This design was run with a modified .lib file in place of the original IHP SG13G2 PDK's. Gate delays, capacitances and power were changed (see the excerpt below), so these are not the results of the original IHP SG13G2. The PDK's .lef, .gds and wire RC files are unchanged.

File: src/rtl/axis_dest_splitter.sv
// axis_dest_splitter: 1:S_COUNT AXI-Stream packet distributor keyed on a head-beat dest field (broadcast option: AXIS_SPLIT_BROADCAST_EN)
module axis_dest_splitter #(
    parameter int S_COUNT    = 4,
    parameter int DATA_WIDTH = 64,
    parameter int DEST_LSB   = 60,
    parameter int DEST_WIDTH = 4
) (
    input  logic                          clk,
    input  logic                          rst_n,
    input  logic                          s_axis_tvalid,
    input  logic [DATA_WIDTH-1:0]         s_axis_tdata,
    input  logic                          s_axis_tlast,
    output logic                          s_axis_tready,
    output logic [S_COUNT-1:0]            m_axis_tvalid,
    output logic [S_COUNT*DATA_WIDTH-1:0] m_axis_tdata,
    output logic [S_COUNT-1:0]            m_axis_tlast,
    input  logic [S_COUNT-1:0]            m_axis_tready,
    output logic [15:0]                   drop_cnt
);
    typedef enum logic [1:0] {IDLE, FWD, DROP} state_t;
    state_t                state;
    logic [S_COUNT-1:0]    sel_q;
    logic [DEST_WIDTH-1:0] dest;
    logic [S_COUNT-1:0]    slot_free;
    logic [S_COUNT-1:0]    head_mask;
    logic [S_COUNT-1:0]    route;
    logic [S_COUNT-1:0]    load;
    logic                  accept;

    assign dest      = s_axis_tdata[DEST_LSB +: DEST_WIDTH];
    assign slot_free = ~m_axis_tvalid | m_axis_tready;

    // decode the head beat's dest into a port mask; empty mask means the packet is dropped
    always_comb begin
        head_mask = '0;
        for (int i = 0; i < S_COUNT; i++) head_mask[i] = (32'(dest) == i);
`ifdef AXIS_SPLIT_BROADCAST_EN
        if (dest == {DEST_WIDTH{1'b1}}) head_mask = '1;
`endif
    end

    // the input may advance only when every slot the beat targets can take it
    always_comb begin
        route         = state == IDLE ? head_mask : state == FWD ? sel_q : '0;
        s_axis_tready = rst_n && &(slot_free | ~route);
        accept        = s_axis_tvalid && s_axis_tready;
        load          = accept ? route : '0;
    end

    // packet tracking: latch the target on the head beat, count drained packets on their tlast
    always_ff @(posedge clk or negedge rst_n) begin
        if (!rst_n) begin
            state    <= IDLE;
            sel_q    <= '0;
            drop_cnt <= '0;
        end else if (accept) begin
            if (state == IDLE && |head_mask) sel_q <= head_mask;
            state <= s_axis_tlast ? IDLE : state == IDLE ? (|head_mask ? FWD : DROP) : state;
            if (s_axis_tlast && route == '0 && drop_cnt != 16'hFFFF) drop_cnt <= drop_cnt + 1'b1;
        end
    end

    // per-port output registers: load a routed beat, otherwise release on the downstream handshake
    always_ff @(posedge clk or negedge rst_n) begin
        if (!rst_n) begin
            m_axis_tvalid <= '0;
            m_axis_tlast  <= '0;
            m_axis_tdata  <= '0;
        end else begin
            for (int i = 0; i < S_COUNT; i++) begin
                if (load[i]) begin
                    m_axis_tvalid[i]                         <= 1'b1;
                    m_axis_tlast[i]                          <= s_axis_tlast;
                    m_axis_tdata[i*DATA_WIDTH +: DATA_WIDTH] <= s_axis_tdata;
                end else if (m_axis_tready[i]) begin
                    m_axis_tvalid[i] <= 1'b0;
                end
            end
        end
    end
endmodule

File: config.mk
export PLATFORM = ihp-sg13g2
export DESIGN_NAME = axis_dest_splitter
export DESIGN_NICKNAME = d
export VERILOG_FILES = /design/src/rtl/axis_dest_splitter.sv
export SDC_FILE = /design/constraint.sdc
export NUM_CORES = 1
export LEC_CHECK = 0
export ABC_AREA = 1
export ABC_CLOCK_PERIOD_IN_PS = 1700
export BUFFER_PORTS_ARGS = -buffer_cell sg13g2_buf_2
export CORE_MARGIN = 20
export CORE_UTILIZATION = 45
export DETAILED_ROUTE_END_ITERATION = 10
export LIB_FILES = /design/modified/sg13g2_stdcell_typ_1p20V_25C.lib
export PLACE_DENSITY_LB_ADDON = 0.15
export SETUP_SLACK_MARGIN = 0.3
export SLEW_MARGIN = 40
export SYNTH_ARGS = -nofsm -noshare
export SYNTH_HDL_FRONTEND = slang
export SYNTH_SLANG_ARGS = --single-unit
File: constraint.sdc
create_clock -name clk -period 1.7 [get_ports clk]
set_clock_uncertainty 0.2 [all_clocks]
set_input_delay 0.34 -clock clk [delete_from_list [all_inputs] [get_ports clk]]
set_output_delay 0.34 -clock clk [all_outputs]
set_load 0.1 [all_outputs]
File: ihp-sg13g2_excerpts/config.mk
# Excerpt of ihp-sg13g2/config.mk
# The design's config.mk overrides what is set with ?=.
export DONT_USE_CELLS += \
sg13g2_lgcp_1 \
sg13g2_sighold \
sg13g2_slgcp_1 \
sg13g2_dfrbp_2
export IO_PLACER_V ?= Metal2
export IO_PLACER_H ?= Metal3
export MIN_ROUTING_LAYER    ?= Metal2
export MAX_ROUTING_LAYER    ?= Metal5
File: ihp-sg13g2_excerpts/tech.lef
# Excerpt of ihp-sg13g2/lef/sg13g2_tech.lef
LAYER Metal2
  TYPE ROUTING ;
  DIRECTION VERTICAL ;
  PITCH 0.48 ;
  WIDTH 0.20 ;
END Metal2
LAYER Metal3
  TYPE ROUTING ;
  DIRECTION HORIZONTAL ;
  PITCH 0.42 ;
  WIDTH 0.20 ;
END Metal3
LAYER Metal4
  TYPE ROUTING ;
  DIRECTION VERTICAL ;
  PITCH 0.48 ;
  WIDTH 0.20 ;
END Metal4
LAYER Metal5
  TYPE ROUTING ;
  DIRECTION HORIZONTAL ;
  PITCH 0.42 ;
  WIDTH 0.20 ;
END Metal5
# Excerpt of ihp-sg13g2/lef/sg13g2_stdcell.lef
SITE CoreSite
  CLASS CORE ;
  SIZE 0.48 BY 3.78 ;
END CoreSite
File: ihp-sg13g2_excerpts/setRC.tcl
# Excerpt of ihp-sg13g2/setRC.tcl
# kohm/um and pF/um, for estimates until the routed wires are extracted.
set_layer_rc -layer Metal2 -resistance 2.53519E-03 -capacitance 1.69121E-04
set_layer_rc -layer Metal3 -resistance 1.54329E-03 -capacitance 1.82832E-04
set_layer_rc -layer Metal4 -resistance 6.31424E-04 -capacitance 1.66454E-04
set_layer_rc -layer Metal5 -resistance 6.84051E-04 -capacitance 8.57431E-05
set_wire_rc -signal -resistance 2.07259E-03 -capacitance 1.73072E-04
set_wire_rc -clock -resistance 2.48603E-03 -capacitance 1.44812E-04
File: ihp-sg13g2_excerpts/modified/cells.lib
/* modified .lib (not the original values) */
/* Excerpt of the modified library that the flow read. It holds, for a selection of cell families,
   the type with the most instances after synthesis (run 1). Some cells of the worst setup path
   after layout (run 1) are included. Delay tables are given for some arcs of that path, cut to the
   rows and columns near its slews and loads. Further tables are examples, with their first few
   index points only. Other cells, attributes and tables are omitted. */
/* /design/modified/sg13g2_stdcell_typ_1p20V_25C.lib (modified) */
library (sg13g2_stdcell_typ_1p20V_25C) {
  delay_model : table_lookup;
  capacitive_load_unit (1,pf);
  leakage_power_unit : "1pW";
  time_unit : "1ns";
  voltage_unit : "1V";
  input_threshold_pct_fall : 50;
  input_threshold_pct_rise : 50;
  nom_voltage : 1.2;
  output_threshold_pct_fall : 50;
  output_threshold_pct_rise : 50;
  slew_lower_threshold_pct_fall : 20;
  slew_lower_threshold_pct_rise : 20;
  slew_upper_threshold_pct_fall : 80;
  slew_upper_threshold_pct_rise : 80;
  power_lut_template (POWER_7x7ds1) {
    variable_1 : input_transition_time;
    variable_2 : total_output_net_capacitance;
  }
  lu_table_template (TIMING_DELAY_7x7ds1) {
    variable_1 : input_net_transition;
    variable_2 : total_output_net_capacitance;
  }
  power_lut_template (passive_POWER_7x1ds1) {
    variable_1 : input_transition_time;
  }
  cell (sg13g2_a21oi_1) {
    area : 9.072;
    cell_leakage_power : 87.0025;
    pin (Y) {
      direction : "output";
      function : "!((A1*A2)+B1)";
      timing () {
        related_pin : "A1";
        timing_sense : negative_unate;
        timing_type : combinational;
        cell_rise (TIMING_DELAY_7x7ds1) {
          index_1 ("0.0186, 0.0966");
          index_2 ("0.001, 0.0234");
          values ( \
            "0.0469102, 0.178703", \
            "0.0726478, 0.211162" \
          );
        }
      }
    }
    pin (A1) {
      direction : "input";
      capacitance : 0.00301392;
    }
    pin (A2) {
      direction : "input";
      capacitance : 0.00304949;
    }
    pin (B1) {
      direction : "input";
      capacitance : 0.00287829;
    }
  }
  cell (sg13g2_and2_1) {
    area : 9.072;
    cell_leakage_power : 88.0704;
    pin (X) {
      direction : "output";
      function : "(A*B)";
      timing () {
        related_pin : "A";
        timing_sense : positive_unate;
        timing_type : combinational;
        cell_rise (TIMING_DELAY_7x7ds1) {
          index_1 ("0.0186, 0.0966");
          index_2 ("0.001, 0.0234");
          values ( \
            "0.053038, 0.108066", \
            "0.0787898, 0.134596" \
          );
        }
      }
    }
    pin (A) {
      direction : "input";
      capacitance : 0.00256799;
    }
    pin (B) {
      direction : "input";
      capacitance : 0.00256148;
    }
  }
  cell (sg13g2_buf_1) {
    area : 7.2576;
    pin (X) {
      direction : "output";
      function : "A";
      timing () {
        related_pin : "A";
        timing_sense : positive_unate;
        timing_type : combinational;
        cell_rise (TIMING_DELAY_7x7ds1) {
          index_1 ("0.0186, 0.0966, 0.174, 0.3294, 0.6408");
          index_2 ("0.001, 0.0234, 0.039");
          values ( \
            "0.0646112, 0.14991, 0.206558", \
            "0.107867, 0.193996, 0.250738", \
            "0.134924, 0.222013, 0.278646", \
            "0.17278, 0.263515, 0.320042", \
            "0.223673, 0.32371, 0.379752" \
          );
        }
      }
    }
    pin (A) {
      direction : "input";
      capacitance : 0.00183335;
    }
  }
  cell (sg13g2_buf_4) {
    area : 14.5152;
    cell_leakage_power : 168.677;
    pin (X) {
      direction : "output";
      function : "A";
    }
    pin (A) {
      direction : "input";
      capacitance : 0.00299874;
    }
  }
  cell (sg13g2_dfrbpq_1) {
    area : 48.9888;
    cell_leakage_power : 423.728;
    pin (Q) {
      direction : "output";
      function : "IQ";
    }
    pin (CLK) {
      direction : "input";
      capacitance : 0.0026312;
      internal_power () {
        rise_power (passive_POWER_7x1ds1) {
          index_1 ("0.0186, 0.0966, 0.174");
          values ( \
            "0.0128143, 0.0123662, 0.0123968" \
          );
        }
      }
    }
    pin (D) {
      direction : "input";
      capacitance : 0.00134864;
    }
    pin (RESET_B) {
      direction : "input";
      capacitance : 0.00483233;
    }
    ff (IQ,IQN) {
      clear : "RESET_B'";
      clocked_on : "CLK";
      next_state : "D";
    }
  }
  cell (sg13g2_dfrbpq_2) {
    area : 50.8032;
    pin (Q) {
      direction : "output";
      function : "IQ";
      timing () {
        related_pin : "CLK";
        timing_sense : non_unate;
        timing_type : rising_edge;
        cell_fall (TIMING_DELAY_7x7ds1) {
          index_1 ("0.0186, 0.0966, 0.174");
          index_2 ("0.001, 0.0468, 0.078");
          values ( \
            "0.208495, 0.286461, 0.330285", \
            "0.255466, 0.333343, 0.377214", \
            "0.28711, 0.36498, 0.408856" \
          );
        }
      }
    }
    pin (CLK) {
      direction : "input";
      capacitance : 0.00264011;
    }
    pin (D) {
      direction : "input";
      capacitance : 0.00135212;
    }
    pin (RESET_B) {
      direction : "input";
      capacitance : 0.00487418;
    }
    ff (IQ,IQN) {
      clear : "RESET_B'";
      clocked_on : "CLK";
      next_state : "D";
    }
  }
  cell (sg13g2_inv_1) {
    area : 5.4432;
    cell_leakage_power : 45.9923;
    pin (Y) {
      direction : "output";
      function : "!(A)";
      timing () {
        related_pin : "A";
        timing_sense : negative_unate;
        timing_type : combinational;
        cell_rise (TIMING_DELAY_7x7ds1) {
          index_1 ("0.0186, 0.0966");
          index_2 ("0.001, 0.0234");
          values ( \
            "0.0191252, 0.0789541", \
            "0.0370451, 0.118462" \
          );
        }
      }
    }
    pin (A) {
      direction : "input";
      capacitance : 0.00306817;
    }
  }
  cell (sg13g2_nand2_1) {
    area : 7.2576;
    cell_leakage_power : 80.4331;
    pin (Y) {
      direction : "output";
      function : "!(A*B)";
      timing () {
        related_pin : "A";
        timing_sense : negative_unate;
        timing_type : combinational;
        cell_rise (TIMING_DELAY_7x7ds1) {
          index_1 ("0.0186, 0.0966, 0.174");
          index_2 ("0.001, 0.0234");
          values ( \
            "0.0179472, 0.0686196", \
            "0.0345274, 0.102315", \
            "0.0428016, 0.129013" \
          );
        }
      }
      internal_power () {
        related_pin : "B";
        rise_power (POWER_7x7ds1) {
          index_1 ("0.0186, 0.0966");
          index_2 ("0.001, 0.0234");
          values ( \
            "0.00186061, 0.00200133", \
            "0.0017151, 0.00187149" \
          );
        }
      }
    }
    pin (A) {
      direction : "input";
      capacitance : 0.00305909;
    }
    pin (B) {
      direction : "input";
      capacitance : 0.00315681;
    }
  }
  cell (sg13g2_nor2_1) {
    area : 7.2576;
    cell_leakage_power : 43.1202;
    pin (Y) {
      direction : "output";
      function : "!(A+B)";
    }
    pin (A) {
      direction : "input";
      capacitance : 0.00307109;
    }
    pin (B) {
      direction : "input";
      capacitance : 0.00294825;
    }
  }
  cell (sg13g2_nor2_2) {
    area : 10.8864;
    pin (Y) {
      direction : "output";
      function : "!(A+B)";
      timing () {
        related_pin : "B";
        timing_sense : negative_unate;
        timing_type : combinational;
        cell_rise (TIMING_DELAY_7x7ds1) {
          index_1 ("0.0186, 0.0966, 0.174");
          index_2 ("0.039, 0.0648");
          values ( \
            "0.147874, 0.224156", \
            "0.183524, 0.26034", \
            "0.216674, 0.295605" \
          );
        }
      }
    }
    pin (A) {
      direction : "input";
      capacitance : 0.00586135;
    }
    pin (B) {
      direction : "input";
      capacitance : 0.00566036;
    }
  }
  cell (sg13g2_o21ai_1) {
    area : 9.072;
    cell_leakage_power : 116.509;
    pin (Y) {
      direction : "output";
      function : "!((A1+A2)*B1)";
      timing () {
        related_pin : "A1";
        timing_sense : negative_unate;
        timing_type : combinational;
        cell_rise (TIMING_DELAY_7x7ds1) {
          index_1 ("0.0186, 0.0966, 0.174");
          index_2 ("0.001, 0.0234");
          values ( \
            "0.0755309, 0.252699", \
            "0.107744, 0.289316", \
            "0.128689, 0.320654" \
          );
        }
      }
      internal_power () {
        related_pin : "B1";
        rise_power (POWER_7x7ds1) {
          index_1 ("0.0186, 0.0966, 0.174");
          index_2 ("0.001, 0.0234, 0.039");
          values ( \
            "0.00257195, 0.00335189, 0.00334031", \
            "0.00233903, 0.00299344, 0.00305262", \
            "0.00256422, 0.00277375, 0.00298083" \
          );
        }
      }
    }
    pin (A1) {
      direction : "input";
      capacitance : 0.00306811;
    }
    pin (A2) {
      direction : "input";
      capacitance : 0.00303995;
    }
    pin (B1) {
      direction : "input";
      capacitance : 0.00292076;
    }
  }
  cell (sg13g2_xnor2_1) {
    area : 14.5152;
    cell_leakage_power : 116.86;
    pin (Y) {
      direction : "output";
      function : "!(A^B)";
      timing () {
        related_pin : "A";
        timing_sense : non_unate;
        timing_type : combinational;
        cell_rise (TIMING_DELAY_7x7ds1) {
          index_1 ("0.0186, 0.0966");
          index_2 ("0.001, 0.0234, 0.039");
          values ( \
            "0.0543961, 0.186415, 0.276347", \
            "0.0819378, 0.218583, 0.308879" \
          );
        }
      }
    }
    pin (A) {
      direction : "input";
      capacitance : 0.00584666;
    }
    pin (B) {
      direction : "input";
      capacitance : 0.00529184;
    }
  }
}
# results with the modified .lib
# Word level (Yosys, flattened, before mapping)
# Index checks and enable logic that the tools add are counted.
# totals
ff_bits	286
input_bits	72
output_inout_bits	281
wordCells	57
# classes
n_addsub	1
eq_ne	5
muxes	14
n_bitwise	4
reduce_logical	18
# op_table
operator	n
adder 16 x 1 -> 16 bit (second input constant)	1
inequality test 16 bit (second input constant)	1
2-to-1 mux 4 bit	3
nonzero test 2 bit	5
equality test 4 x 2 -> 1 bit (second input constant)	2
zero test 4 bit	2
2-to-1 mux 1 bit	8
inverter 4 bit	2
OR 4 bit	2
2-to-1 mux 2 bit	3
AND reduction 2 bit	3
logical AND 1 bit	5
equality test 4 x 1 -> 1 bit (second input constant)	1
AND reduction 4 bit	1
OR reduction 4 bit	1
equality test 2 x 1 -> 1 bit (second input constant)	1
zero test 2 bit	1

# Longest topological paths before layout
# Gate-level depths: netlist (run 1).
# depth
word_depth	10
depth_mapped	14
depth_no_buf	14

# Worst setup path before layout (run 1)
# Ideal clock, no wire load.
# synth_path
path_type	register to register
from	register drop_cnt[0]
to	register drop_cnt[5]
t_arrival_ns	1.970
setup_slack_ns	-0.615
path_stages_with_launch	14
path_buffers	3
path_cell_list	dfrbpq_1 buf_8 nand3_1 nor2b_2 nand4_1 nor2b_2 nand4_1 nor2b_2 nand4_1 buf_4 nand2_2 buf_16 nand2_2 nand2_2
# synth_via
elab_chain_cells	3
elab_cells_between_ends	4
classes_between	add/sub (1); eq/ne (1); reduce/logical (2)
# synth_lines
item	line	rtl
start: declaration	18	output logic [15:0] drop_cnt
start signal: assignment	59	if (s_axis_tlast && route == '0 && drop_cnt != 16'hFFFF) drop_cnt <= drop_cnt + 1'b1;
branches (longest 3 deep; another with adder 16 x 1 -> 16 bit)	n/a	
# Parallel ways; which one is timed is not known.
# A chain may end at the register's enable or synchronous reset.

# Final worst setup path (run 1)
# layout_path
from	register state[0]
to	register drop_cnt[14]
# layout_via
elab_chain_cells	9
elab_cells_between_ends	13
classes_between	eq/ne (1); mux (2); bitwise (2); reduce/logical (8)
# layout_lines
item	line	rtl
start: declaration	21	state_t state;
start signal: assignment	58	state <= s_axis_tlast ? IDLE : state == IDLE ? (|head_mask ? FWD : DROP) : state;
equality test 2 x 1 -> 1 bit	44	route = state == IDLE ? head_mask : state == FWD ? sel_q : '0;
2-to-1 mux 4 bit	44	
2-to-1 mux 4 bit *	44	
inverter 4 bit	45	s_axis_tready = rst_n && &(slot_free | ~route);
OR 4 bit	45	
AND reduction 4 bit	45	
logical AND 1 bit	45	
logical AND 1 bit	46	accept = s_axis_tvalid && s_axis_tready;
AND reduction 2 bit (no line) *	n/a	
# Every way passes the cells marked *; elsewhere a longest branch is shown, timed or not.

# Cells and area after synthesis (run 1), for the excerpt's cell types
# synth_cells_by_type
cell	n	area_um2
nand2_1	294	2133.7
dfrbpq_1	286	14010.8
o21ai_1	266	2413.2
inv_1	74	402.8
buf_4	37	537.1
buf_1	17	123.4
xnor2_1	8	116.1
nor2_1	6	43.5
nor2_2	3	32.7
a21oi_1	1	9.1
and2_1	1	9.1
types not in the excerpt (13)	93	994.3
all cells	1086	20825.7

# Worst setup path after layout (run 1), arc by arc
# Loads are pin plus wire capacitance. Wire resistance can move a delay away from a plain table lookup.
# layout_launch
path_type	register to register
launch_clock_arrival_ns	0.3886
# layout_arcs
cell	arc	edges	wire_delay_in_ns	input_slew_ns	fanout	output_load_pF	arc_delay_ns
dfrbpq_2	CLK to Q	rise to fall	0.0000	0.0340	5	0.0217	0.2527
buf_1	A to X	fall to fall	0.0005	0.0573	1	0.0041	0.0997
nand3_1	B to Y	fall to rise	0.0000	0.0310	1	0.0068	0.0403
nand2_1	B to Y	rise to fall	0.0001	0.0410	2	0.0086	0.0590
nand2_1	A to Y	fall to rise	0.0001	0.0492	1	0.0038	0.0317
nand2_1	A to Y	rise to fall	0.0000	0.0269	1	0.0038	0.0351
inv_1	A to Y	fall to rise	0.0000	0.0271	2	0.0054	0.0333
buf_1	A to X	rise to rise	0.0000	0.0284	1	0.0050	0.0852
nand3_1	A to Y	rise to fall	0.0000	0.0389	2	0.0156	0.1117
buf_1	A to X	fall to fall	0.0002	0.1174	1	0.0070	0.1378
buf_2	A to X	fall to fall	0.0001	0.0435	2	0.0096	0.1096
nor2_2	B to Y	fall to rise	0.0001	0.0365	7	0.0613	0.2200
buf_1	A to X	rise to rise	0.0035	0.2690	1	0.0053	0.1751
nand4_1	A to Y	rise to fall	0.0000	0.0518	1	0.0065	0.0895
nand2b_1	B to Y	fall to rise	0.0001	0.0916	1	0.0121	0.0715
nand2_1	A to Y	rise to fall	0.0002	0.0573	1	0.0037	0.0425
inv_1	A to Y	fall to rise	0.0000	0.0311	1	0.0046	0.0323
# layout_capture
t_arrival_ns	2.0206
required_time_ns	1.7481
setup_slack_ns	-0.2725

# results with the modified .lib
==> impl_metrics.toml, run 1 <==
[run]
maxCapViolations = 0

[layout]
nets = 1867
final_cells = 1798
area_delta_synth_final_pct = 89.3
drive_above_1_share = 0.503
num_antenna_cells = 0

[synthesis]
synth_top_cell_area_share = 0.673
seq_area_frac_synth = 0.673
synth_most_common_cell = "nand2_1"
yosys.area.top_type = "dfrbpq_1"
synth_area_per_cell_um2 = 19.2
syn_area_um2 = 20800
synthFlopType = "dfrbpq_1"
synth_nets = 1158
synthTopCellsByCount = "294 x nand2_1, 286 x dfrbpq_1, 266 x o21ai_1, 74 x inv_1, 37 x buf_4"
ys_top_cells_by_area = "dfrbpq_1 67%, o21ai_1 12%, nand2_1 10%"
syn_inst = 1086
yosysUniqueCellTypes = 24
yosysWarnings = 1
ys_ff_latch = 286

[worst_setup_path]
critPathLaunchType = "flip-flop"
cp-end-kind = "flip-flop"
cpPeakStageDelay_ns = 0.25
path_class = "reg -> reg"
slowest_stage = "dfrbpq_2"
worst-path-buf-inv = 7
crit_required_ns = 1.75
path_cells = "buf_1 > nand3_1 > nand2_1 > nand2_1 > nand2_1 > inv_1 > buf_1 > nand3_1 > buf_1 > buf_2 > nor2_2 > buf_1 > nand4_1 > nand2b_1 > nand2_1 > inv_1"
cp.arrival_ns = 2.02
path_max_fanout = 7
path_delay_family = "simple AND/OR/NAND/NOR gates"

[global_routing]
grt_pass1_wl_mm = 81.5
grt_pass1_vias = 10317
grt-ovfl-total = 0
antenna_found_initial = 0
grt_use_total = 0.109
grt_max_degree = 9

[cts]
numCtsBuffers = 45
cts_max_level = 3
cts_buffer_depth = 3
insertion_delay_ns = 0.39
clk_pin_slew_ns = 0.03
cts-root-buf = "buf_8"
cts.sinks = 286
cts_tree = "done"

[floorplan]
dieArea_um2 = 65100
initial_core_util = 0.459
die_w_um = 255
ioPinCount = 353
core-area_um2 = 45400
die_h_um = 255
n_tap_cell = 0
num_rows = 56

[drt]
vias_per_cell = 6.55
ant_nets = 0
wl_mm = 74.4
dr.pass1.iters = 5
wire_per_inst_um = 41.4
drt_iter0_markers = 1024
drc = 0
vias = 11785

[status]
violations = "setup timing"
status = "finished, violations left"

[timing]
worstMarginPinSlew_ns = 0.314
hold_viol = 0
fmax_mhz = 507
slew_viol_final = 0
grt_setup_unrepaired = "yes"
whs_ns = 0.0283
timing.final.ws_setup_ns = -0.272
finalCriticalPeriod_ns = 1.97
drv_fanout = 0
setup_viol_count_final = 285
slew-limit-headroom = 0.875
fin_tns_setup_ns = -41.33
min_period_over_period = 1.16

[power]
powerDensity_nw_per_um2 = 835
leakage_nw = 620
peakVddDrop_mv = 16.8

[placed_design]
place_inst = 1590
gp_congestion = 0.590
portBuffers = 352
dp_hpwl_mm = 39.0

[worst_hold_path]
hold_class = "in -> reg"
kinds of logic after synthesis:
logic type	Yosys count	share of synthesized area
flip-flops	286	0.673
AO/OA/AOI/OAI	267	0.116
XOR/XNOR	11	0.00767
buffers and inverters	142	0.0602
AND/OR/NAND/NOR	380	0.143
placed cells by master, fill, tap and decap left out, types with 5 or more instances in the layout:
master         instances
nand2_2               37
nand2_1              282
nor2_2                 8
nand2b_1               8
buf_8                249
buf_16               229
dlygate4sd3_1         27
nand4_1                6
o21ai_1              266
dfrbpq_2             275
inv_2                  5
inv_1                 71
buf_2                 95
xnor2_1                8
buf_1                178
nand3_1               27
dfrbpq_1              11
metal layers:
metal | share of wire | routed length (um) | vias to the layer above | global-route usage
Metal5 | 0.0012 | 91 | - | 0
Metal3 | 0.39 | 29000 | 557 | 0.170
Metal2 | 0.56 | 41600 | 6026 | 0.276
Metal4 | 0.051 | 3810 | 5 | 0.000801
Metal1 | - | - | 5197 | -
path summary, 6_finish.rpt:
path,start,endpoint,slack (ns),cells past startpoint
min,s_axis_tdata[31],m_axis_tdata[31],0.03,3
min reg2reg,sel_q[3],sel_q[3],0.15,2
max,state[0],drop_cnt[14],-0.27,16
min in group asynchronous,rst_n,m_axis_tdata[91],0.45,4
max reg2reg,state[0],drop_cnt[14],-0.27,16
max in group asynchronous,rst_n,m_axis_tdata[40],0.34,5
per-stage QoR:
stage / util / cell area [um^2] / worst slack, ns / total power [W]
floorplan: - / 22000 / -0.379 / 0.0202
global placement: 0.549 / 24900 / -0.210 / 0.0221
detailed placement: 0.549 / 24900 / -0.277 / 0.0222
CTS: 0.747 / 33900 / -0.199 / 0.0295
global route: 0.868 / 39400 / -0.371 / 0.0335
finish: 0.868 / 39400 / -0.272 / 0.0329
area by class of cell:
type | instances | area [um^2]
timing repair buffer | 729 | 16800
sequential | 286 | 14500
fill | 999 | 6000
multi-input combinational | 658 | 5630
clock buffer | 49 | 2030
inverter | 75 | 415
clock inverter | 1 | 7.26
report_power, final:
part / switching [W] / internal (W)
clock network: 0.00193 / 0.00394
registers: 0.00117 / 0.0135
logic: 0.00734 / 0.00505
total: 0.0104 / 0.0225
worst register-to-register path, stage delays in order (launching register included):
cell and delay [ns]:
dfrbpq_2 0.25, buf_1 0.10, nand3_1 0.04, nand2_1 0.06, nand2_1 0.03, nand2_1 0.04, inv_1 0.03, buf_1 0.09
nand3_1 0.11, buf_1 0.14, buf_2 0.11, nor2_2 0.22, buf_1 0.18, nand4_1 0.09, nand2b_1 0.07, nand2_1 0.04
inv_1 0.03
flip-flops by register name (all words and copies together) (netlist names):
register       count
state              2
sel_q              4
drop_cnt          16
m_axis_tvalid      4
m_axis_tdata     256
m_axis_tlast       4
repair_timing:
item,in CTS,in global routing
hold buffers,19,8
setup endpoints to repair,574,593
setup buffers,55,76
gates resized for setup,699,614
endpoints found under the hold margin,54,11
pin swaps,37,35
cloned,0,0
No activity file was read; power rests on OpenSTA's default activity.
==> inputs of run 2 (changes only) <==
Settings changed: ABC_AREA 1 to default.
# results with the modified .lib
==> run 2 against run 1 <==
The flow still finishes with violations (setup timing). Count of clock-buffer cells in the layout did not move. Via count is 34% lower. Synthesized cell count shrank 36%. Critical path depth fell by 10. Combinational power down 20%. Global-route usage shrank 1.3 points. Routed wire length down 31%. Die area down 0.20%. Non-clock buffer count fell by 115. Critical path type is now reg -> out. Critical endpoint is now s_axis_tready. Highest routed layer unchanged.
==> impl_metrics.toml, run 2 <==
[layout]
final_cells = 1319
num_antenna_cells = 0
nets = 1388
multi_input_area_um2 = 5870
reg.largest.list = "m_axis_tdata x256, drop_cnt x16"
largest_reg_flops = 256
seqCellArea_um2 = 14400
fin_util = 0.750
layout_commonest_cell = "mux2_1"
fill_cells = 1527
area_delta_synth_final_pct = 63.9
top_register = "m_axis_tdata"
drive_above_1_share = 0.572
mostFrequentLayoutCells = "263 x mux2_1, 247 x buf_8, 192 x dfrbpq_2"

[worst_setup_path]
cp-end-kind = "output port"
slowest_stage = "or4_1"
path_class = "reg -> out"
crit_required_ns = 1.16
critPathLaunchType = "flip-flop"
path_max_fanout = 5
path_cells = "or4_1 > o21ai_1 > a221oi_1 > buf_2 > and2_2 > buf_16"
cpPeakStageDelay_ns = 0.27
cp.arrival_ns = 1.62

[timing]
setup_viol_count_final = 287
drv_fanout = 0
slew_viol_final = 0
fin_tns_setup_ns = -89.58
timing.final.ws_setup_ns = -0.465
slew-limit-headroom = 0.876
min_period_over_period = 1.27
hold_viol = 0
worstMarginPinSlew_ns = 0.310
grt_setup_unrepaired = "yes"
fmax_mhz = 462
finalCriticalPeriod_ns = 2.16

[global_routing]
grt-ovfl-total = 0
grt_pass1_vias = 8443
grt_max_degree = 9
antenna_found_initial = 0
grt_use_total = 0.0956
grt_pass1_wl_mm = 70.0

[synthesis]
synth_nets = 772
synth_area_per_cell_um2 = 29.7
yosysUniqueCellTypes = 29
yosys.area.top_type = "dfrbpq_1"
syn_area_um2 = 20800
syn_inst = 700
yosysWarnings = 1
synth_most_common_cell = "dfrbpq_1"
seq_area_frac_synth = 0.674
synthFlopType = "dfrbpq_1"
ys_top_cells_by_area = "dfrbpq_1 67%, mux2_1 23%, buf_8 2.3%"
synthTopCellsByCount = "286 x dfrbpq_1, 263 x mux2_1, 20 x buf_8, 13 x buf_4, 10 x nand2b_1"
ys_ff_latch = 286
synth_top_cell_area_share = 0.674

[drt]
drc = 0
vias = 7824
wl_mm = 51.6
wire_per_inst_um = 39.1
vias_per_cell = 5.93
dr.pass1.iters = 4
ant_nets = 0
metal4WireLength_um = 751
drt_iter0_markers = 292
metal2_length_mm = 27.4
metal3WireLength_mm = 23.5

[floorplan]
num_rows = 56
die_w_um = 255
dieArea_um2 = 65000
ioPinCount = 353
n_tap_cell = 0
initial_core_util = 0.457
die_h_um = 255
core-area_um2 = 45400

[run]
maxCapViolations = 0

[placed_design]
portBuffers = 352
gp_congestion = 0.604
dp_hpwl_mm = 36.9
place_inst = 1187

[status]
violations = "setup timing"
status = "finished, violations left"

[power]
leakage_nw = 696
peakVddDrop_mv = 20.0
powerDensity_nw_per_um2 = 871
p_total_w = 0.0297

[cts]
cts_tree = "done"
cts_buffer_depth = 3
cts_max_level = 3
insertion_delay_ns = 0.39
cts-root-buf = "buf_8"
numCtsBuffers = 45
cts.sinks = 286
clk_pin_slew_ns = 0.03

[worst_hold_path]
hold_class = "in -> reg"
## run 2: path summary, 6_finish.rpt
| check | from | endpoint | slack, ns | cells after the start |
|---|---|---|---|---|
| hold reg to reg | drop_cnt[6] | drop_cnt[6] | 0.15 | 1 |
| max in group asynchronous | rst_n | m_axis_tdata[119] | 0.28 | 5 |
| setup reg to reg | state[0] | m_axis_tdata[118] | -0.44 | 13 |
| setup / recovery | state[0] | s_axis_tready | -0.46 | 6 |
| hold / removal | s_axis_tdata[44] | m_axis_tdata[236] | 0.03 | 2 |
| min in group asynchronous | rst_n | m_axis_tdata[132] | 0.32 | 3 |
## run 2: logic make-up after synthesis
| logic type | count (synthesis) | synth area share |
|---|---|---|
| DFF | 286 | 0.674 |
| xor gates and xnor gates | 14 | 0.00978 |
| buffers and inverters | 54 | 0.0476 |
| AOI/OAI and AO/OA | 13 | 0.00663 |
| muxes | 263 | 0.230 |
| and+or+nand+nor | 70 | 0.0320 |
## run 2: routing by layer
metal	part of all wire	track usage
Metal3	0.45	0.164
Metal2	0.53	0.223
Metal5	0.000058	0
Metal4	0.015	0.00127
## run 2: metrics by stage
step | hold WS [ns] | setup slack (ns) | area (um^2)
finish | 0.0288 | -0.465 | 34000
floorplan | 0.152 | -0.405 | 21500
CTS | 0.000979 | -0.399 | 31100
global placement | 0.126 | -0.471 | 24500
detailed placement | 0.127 | -0.586 | 24500
global route | 0.000724 | -0.549 | 34000
## run 2: layout make-up
type | count | area share
multi-input combinational | 360 | 0.172
inverter | 9 | 0.00144
clock buffer | 49 | 0.0595
sequential | 286 | 0.422
clock inverter | 1 | 0.000213
timing repair buffer | 614 | 0.345
## run 2: where the power goes
part	switching [W]	internal [W]	total, W
Clock	0.00182	0.00394	0.00576
Sequential	0.000800	0.0132	0.0140
Combinational	0.00615	0.00375	0.00990
## run 2: worst max-delay path, delay by kind of cell, from the launching register on
family                 cells  cell delay [ns]
AO/OA/AOI/OAI              2             0.36
buffers and inverters      2             0.27
flip-flops                 1             0.24
AND/OR/NAND/NOR            2             0.36
## run 2: timing repair
action                                  4_1_cts  5_1_grt
endpoints found under the setup margin      747      659
resized for setup                           488      414
setup buffers                                30       15
hold buffers                                 24       13
pin swaps                                     6        6
hold endpoints to repair                     58       17
==> inputs of run 3 (changes only) <==
Settings changed: ABC_AREA from default to 0, CORE_ASPECT_RATIO from default to 2.
# results with the modified .lib
==> run 3 against run 2 <==
The flow still finishes with violations (setup timing). Critical path depth is the same. Power grew 2.9%. Count of clock-buffer cells in the layout did not move. Routed wire length grew 1.7%. Non-clock buffer count shrank 59. Global-route usage is 0.095 points lower.
==> impl_metrics.toml, run 3 (synthesis results as in run 2) <==
[status]
status = "finished, violations left"
violations = "setup timing"

[placed_design]
place_area_um2 = 24400
portBuffers = 352
dp_hpwl_mm = 37.4
gp_congestion = 0.613
place_inst = 1174

[cts]
cts_max_level = 3
holdBufCountCts = 0
cts_buffer_depth = 3
cts-root-buf = "buf_16"
cts.sinks = 286
cts_tree = "done"
insertion_delay_ns = 0.34
clk_pin_slew_ns = 0.03
numCtsBuffers = 45

[layout]
nets = 1329
reg.largest.list = "m_axis_tdata x256, drop_cnt x16"
final_area_um2 = 34000
final_cells = 1260
layout_commonest_cell = "buf_8"
top_register = "m_axis_tdata"
area_delta_synth_final_pct = 63.6
largest_reg_flops = 256
drive_above_1_share = 0.458
mostFrequentLayoutCells = "271 x buf_8, 267 x dfrbpq_1, 263 x mux2_1"
num_antenna_cells = 0

[global_routing]
antenna_found_initial = 0
grt_use_total = 0.0947
grt_max_degree = 9
grt-ovfl-total = 0
grt_pass1_wl_mm = 68.8
grt_pass1_vias = 8206

[timing]
fmax_mhz = 491
setup_viol_count_final = 287
timing.final.ws_setup_ns = -0.336
worstMarginPinSlew_ns = 0.328
hold_viol = 0
slew_viol_final = 0
min_period_over_period = 1.20
slew-limit-headroom = 0.869
finalCriticalPeriod_ns = 2.04
grt_setup_unrepaired = "yes"
drv_fanout = 0

[drt]
vias = 7665
ant_nets = 0
dr.pass1.iters = 4
wire_per_inst_um = 41.7
wl_mm = 52.5
drc = 0
vias_per_cell = 6.08
drt_iter0_markers = 350

[power]
p_int_w = 0.0216
combPwrFrac = 0.345
powerDensity_nw_per_um2 = 898
peakVddDrop_mv = 10.1
leakage_nw = 699
p_seq_frac = 0.452
p_sw_w = 0.00891
p_sw_frac = 0.292
power_frac_clock = 0.203
p_total_w = 0.0305

[floorplan]
num_rows = 79
n_tap_cell = 0
core-area_um2 = 45300
dieArea_um2 = 66000
die_h_um = 344
ioPinCount = 353
die_w_um = 192
initial_core_util = 0.459

[worst_setup_path]
path_delay_family = "simple AND/OR/NAND/NOR gates"
cp.arrival_ns = 1.50
crit_required_ns = 1.16
path_max_fanout = 5
critPathLaunchType = "flip-flop"
worst-path-buf-inv = 2
path_cells = "or4_1 > o21ai_1 > a221oi_1 > buf_2 > and2_2 > buf_16"
cpPeakStageDelay_ns = 0.25
path_class = "reg -> out"
slowest_stage = "or4_1"
cp-end-kind = "output port"

[run]
maxCapViolations = 0

[worst_hold_path]
hold_class = "in -> reg"
run 3: path summary, 6_finish.rpt:
check / startpoint / endpoint / slack (ns) / cells past startpoint
max: state[1] / s_axis_tready / -0.34 / 6
min: s_axis_tdata[15] / m_axis_tdata[207] / 0.08 / 2
max reg2reg: state[1] / sel_q[1] / -0.32 / 10
min reg2reg: drop_cnt[4] / drop_cnt[4] / 0.17 / 1
max in group asynchronous: rst_n / m_axis_tdata[166] / 0.36 / 5
min in group asynchronous: rst_n / m_axis_tdata[241] / 0.25 / 2
run 3: power groups by stage:
stage | registers, W | clock network [W] | logic (W)
floorplan | 0.0186 | 0 | 0.00139
global placement | 0.0136 | 0 | 0.00814
detailed placement | 0.0136 | 0 | 0.00820
CTS | 0.0136 | 0.00623 | 0.00884
global route | 0.0139 | 0.00648 | 0.0107
finish | 0.0138 | 0.00621 | 0.0105
run 3: timing repair:
item,in CTS,in global routing
cloned,0,0
gates resized for setup,339,519
setup buffers,28,8
pin swaps,10,9
endpoints found under the setup margin,738,651
run 3: routing by layer:
layer   part of all wire  wire, um  global-route usage
Metal5          0.000057         3                   0
Metal4             0.016       831           0.0000672
Metal2              0.56     29200               0.238
Metal3              0.43     22500               0.150
run 3: area by class of cell:
cell class	count	area, um^2
sequential	286	14000
clock buffer	49	2220
timing repair buffer	555	11800
clock inverter	1	7.26
inverter	9	49.0
multi-input combinational	360	5880
fill	1471	11300
run 3: per-stage QoR:
step,hold slack [ns],utilization,setup slack [ns],TNS [ns]
after floorplan,0.152,-,-0.405,-95.85
after global placement,0.138,0.539,-0.480,-134.72
after detailed placement,0.156,0.539,-0.524,-147.75
after CTS,0.0308,0.653,-0.312,-47.73
after global routing,0.0272,0.751,-0.448,-96.61
final,0.0754,0.751,-0.336,-70.22
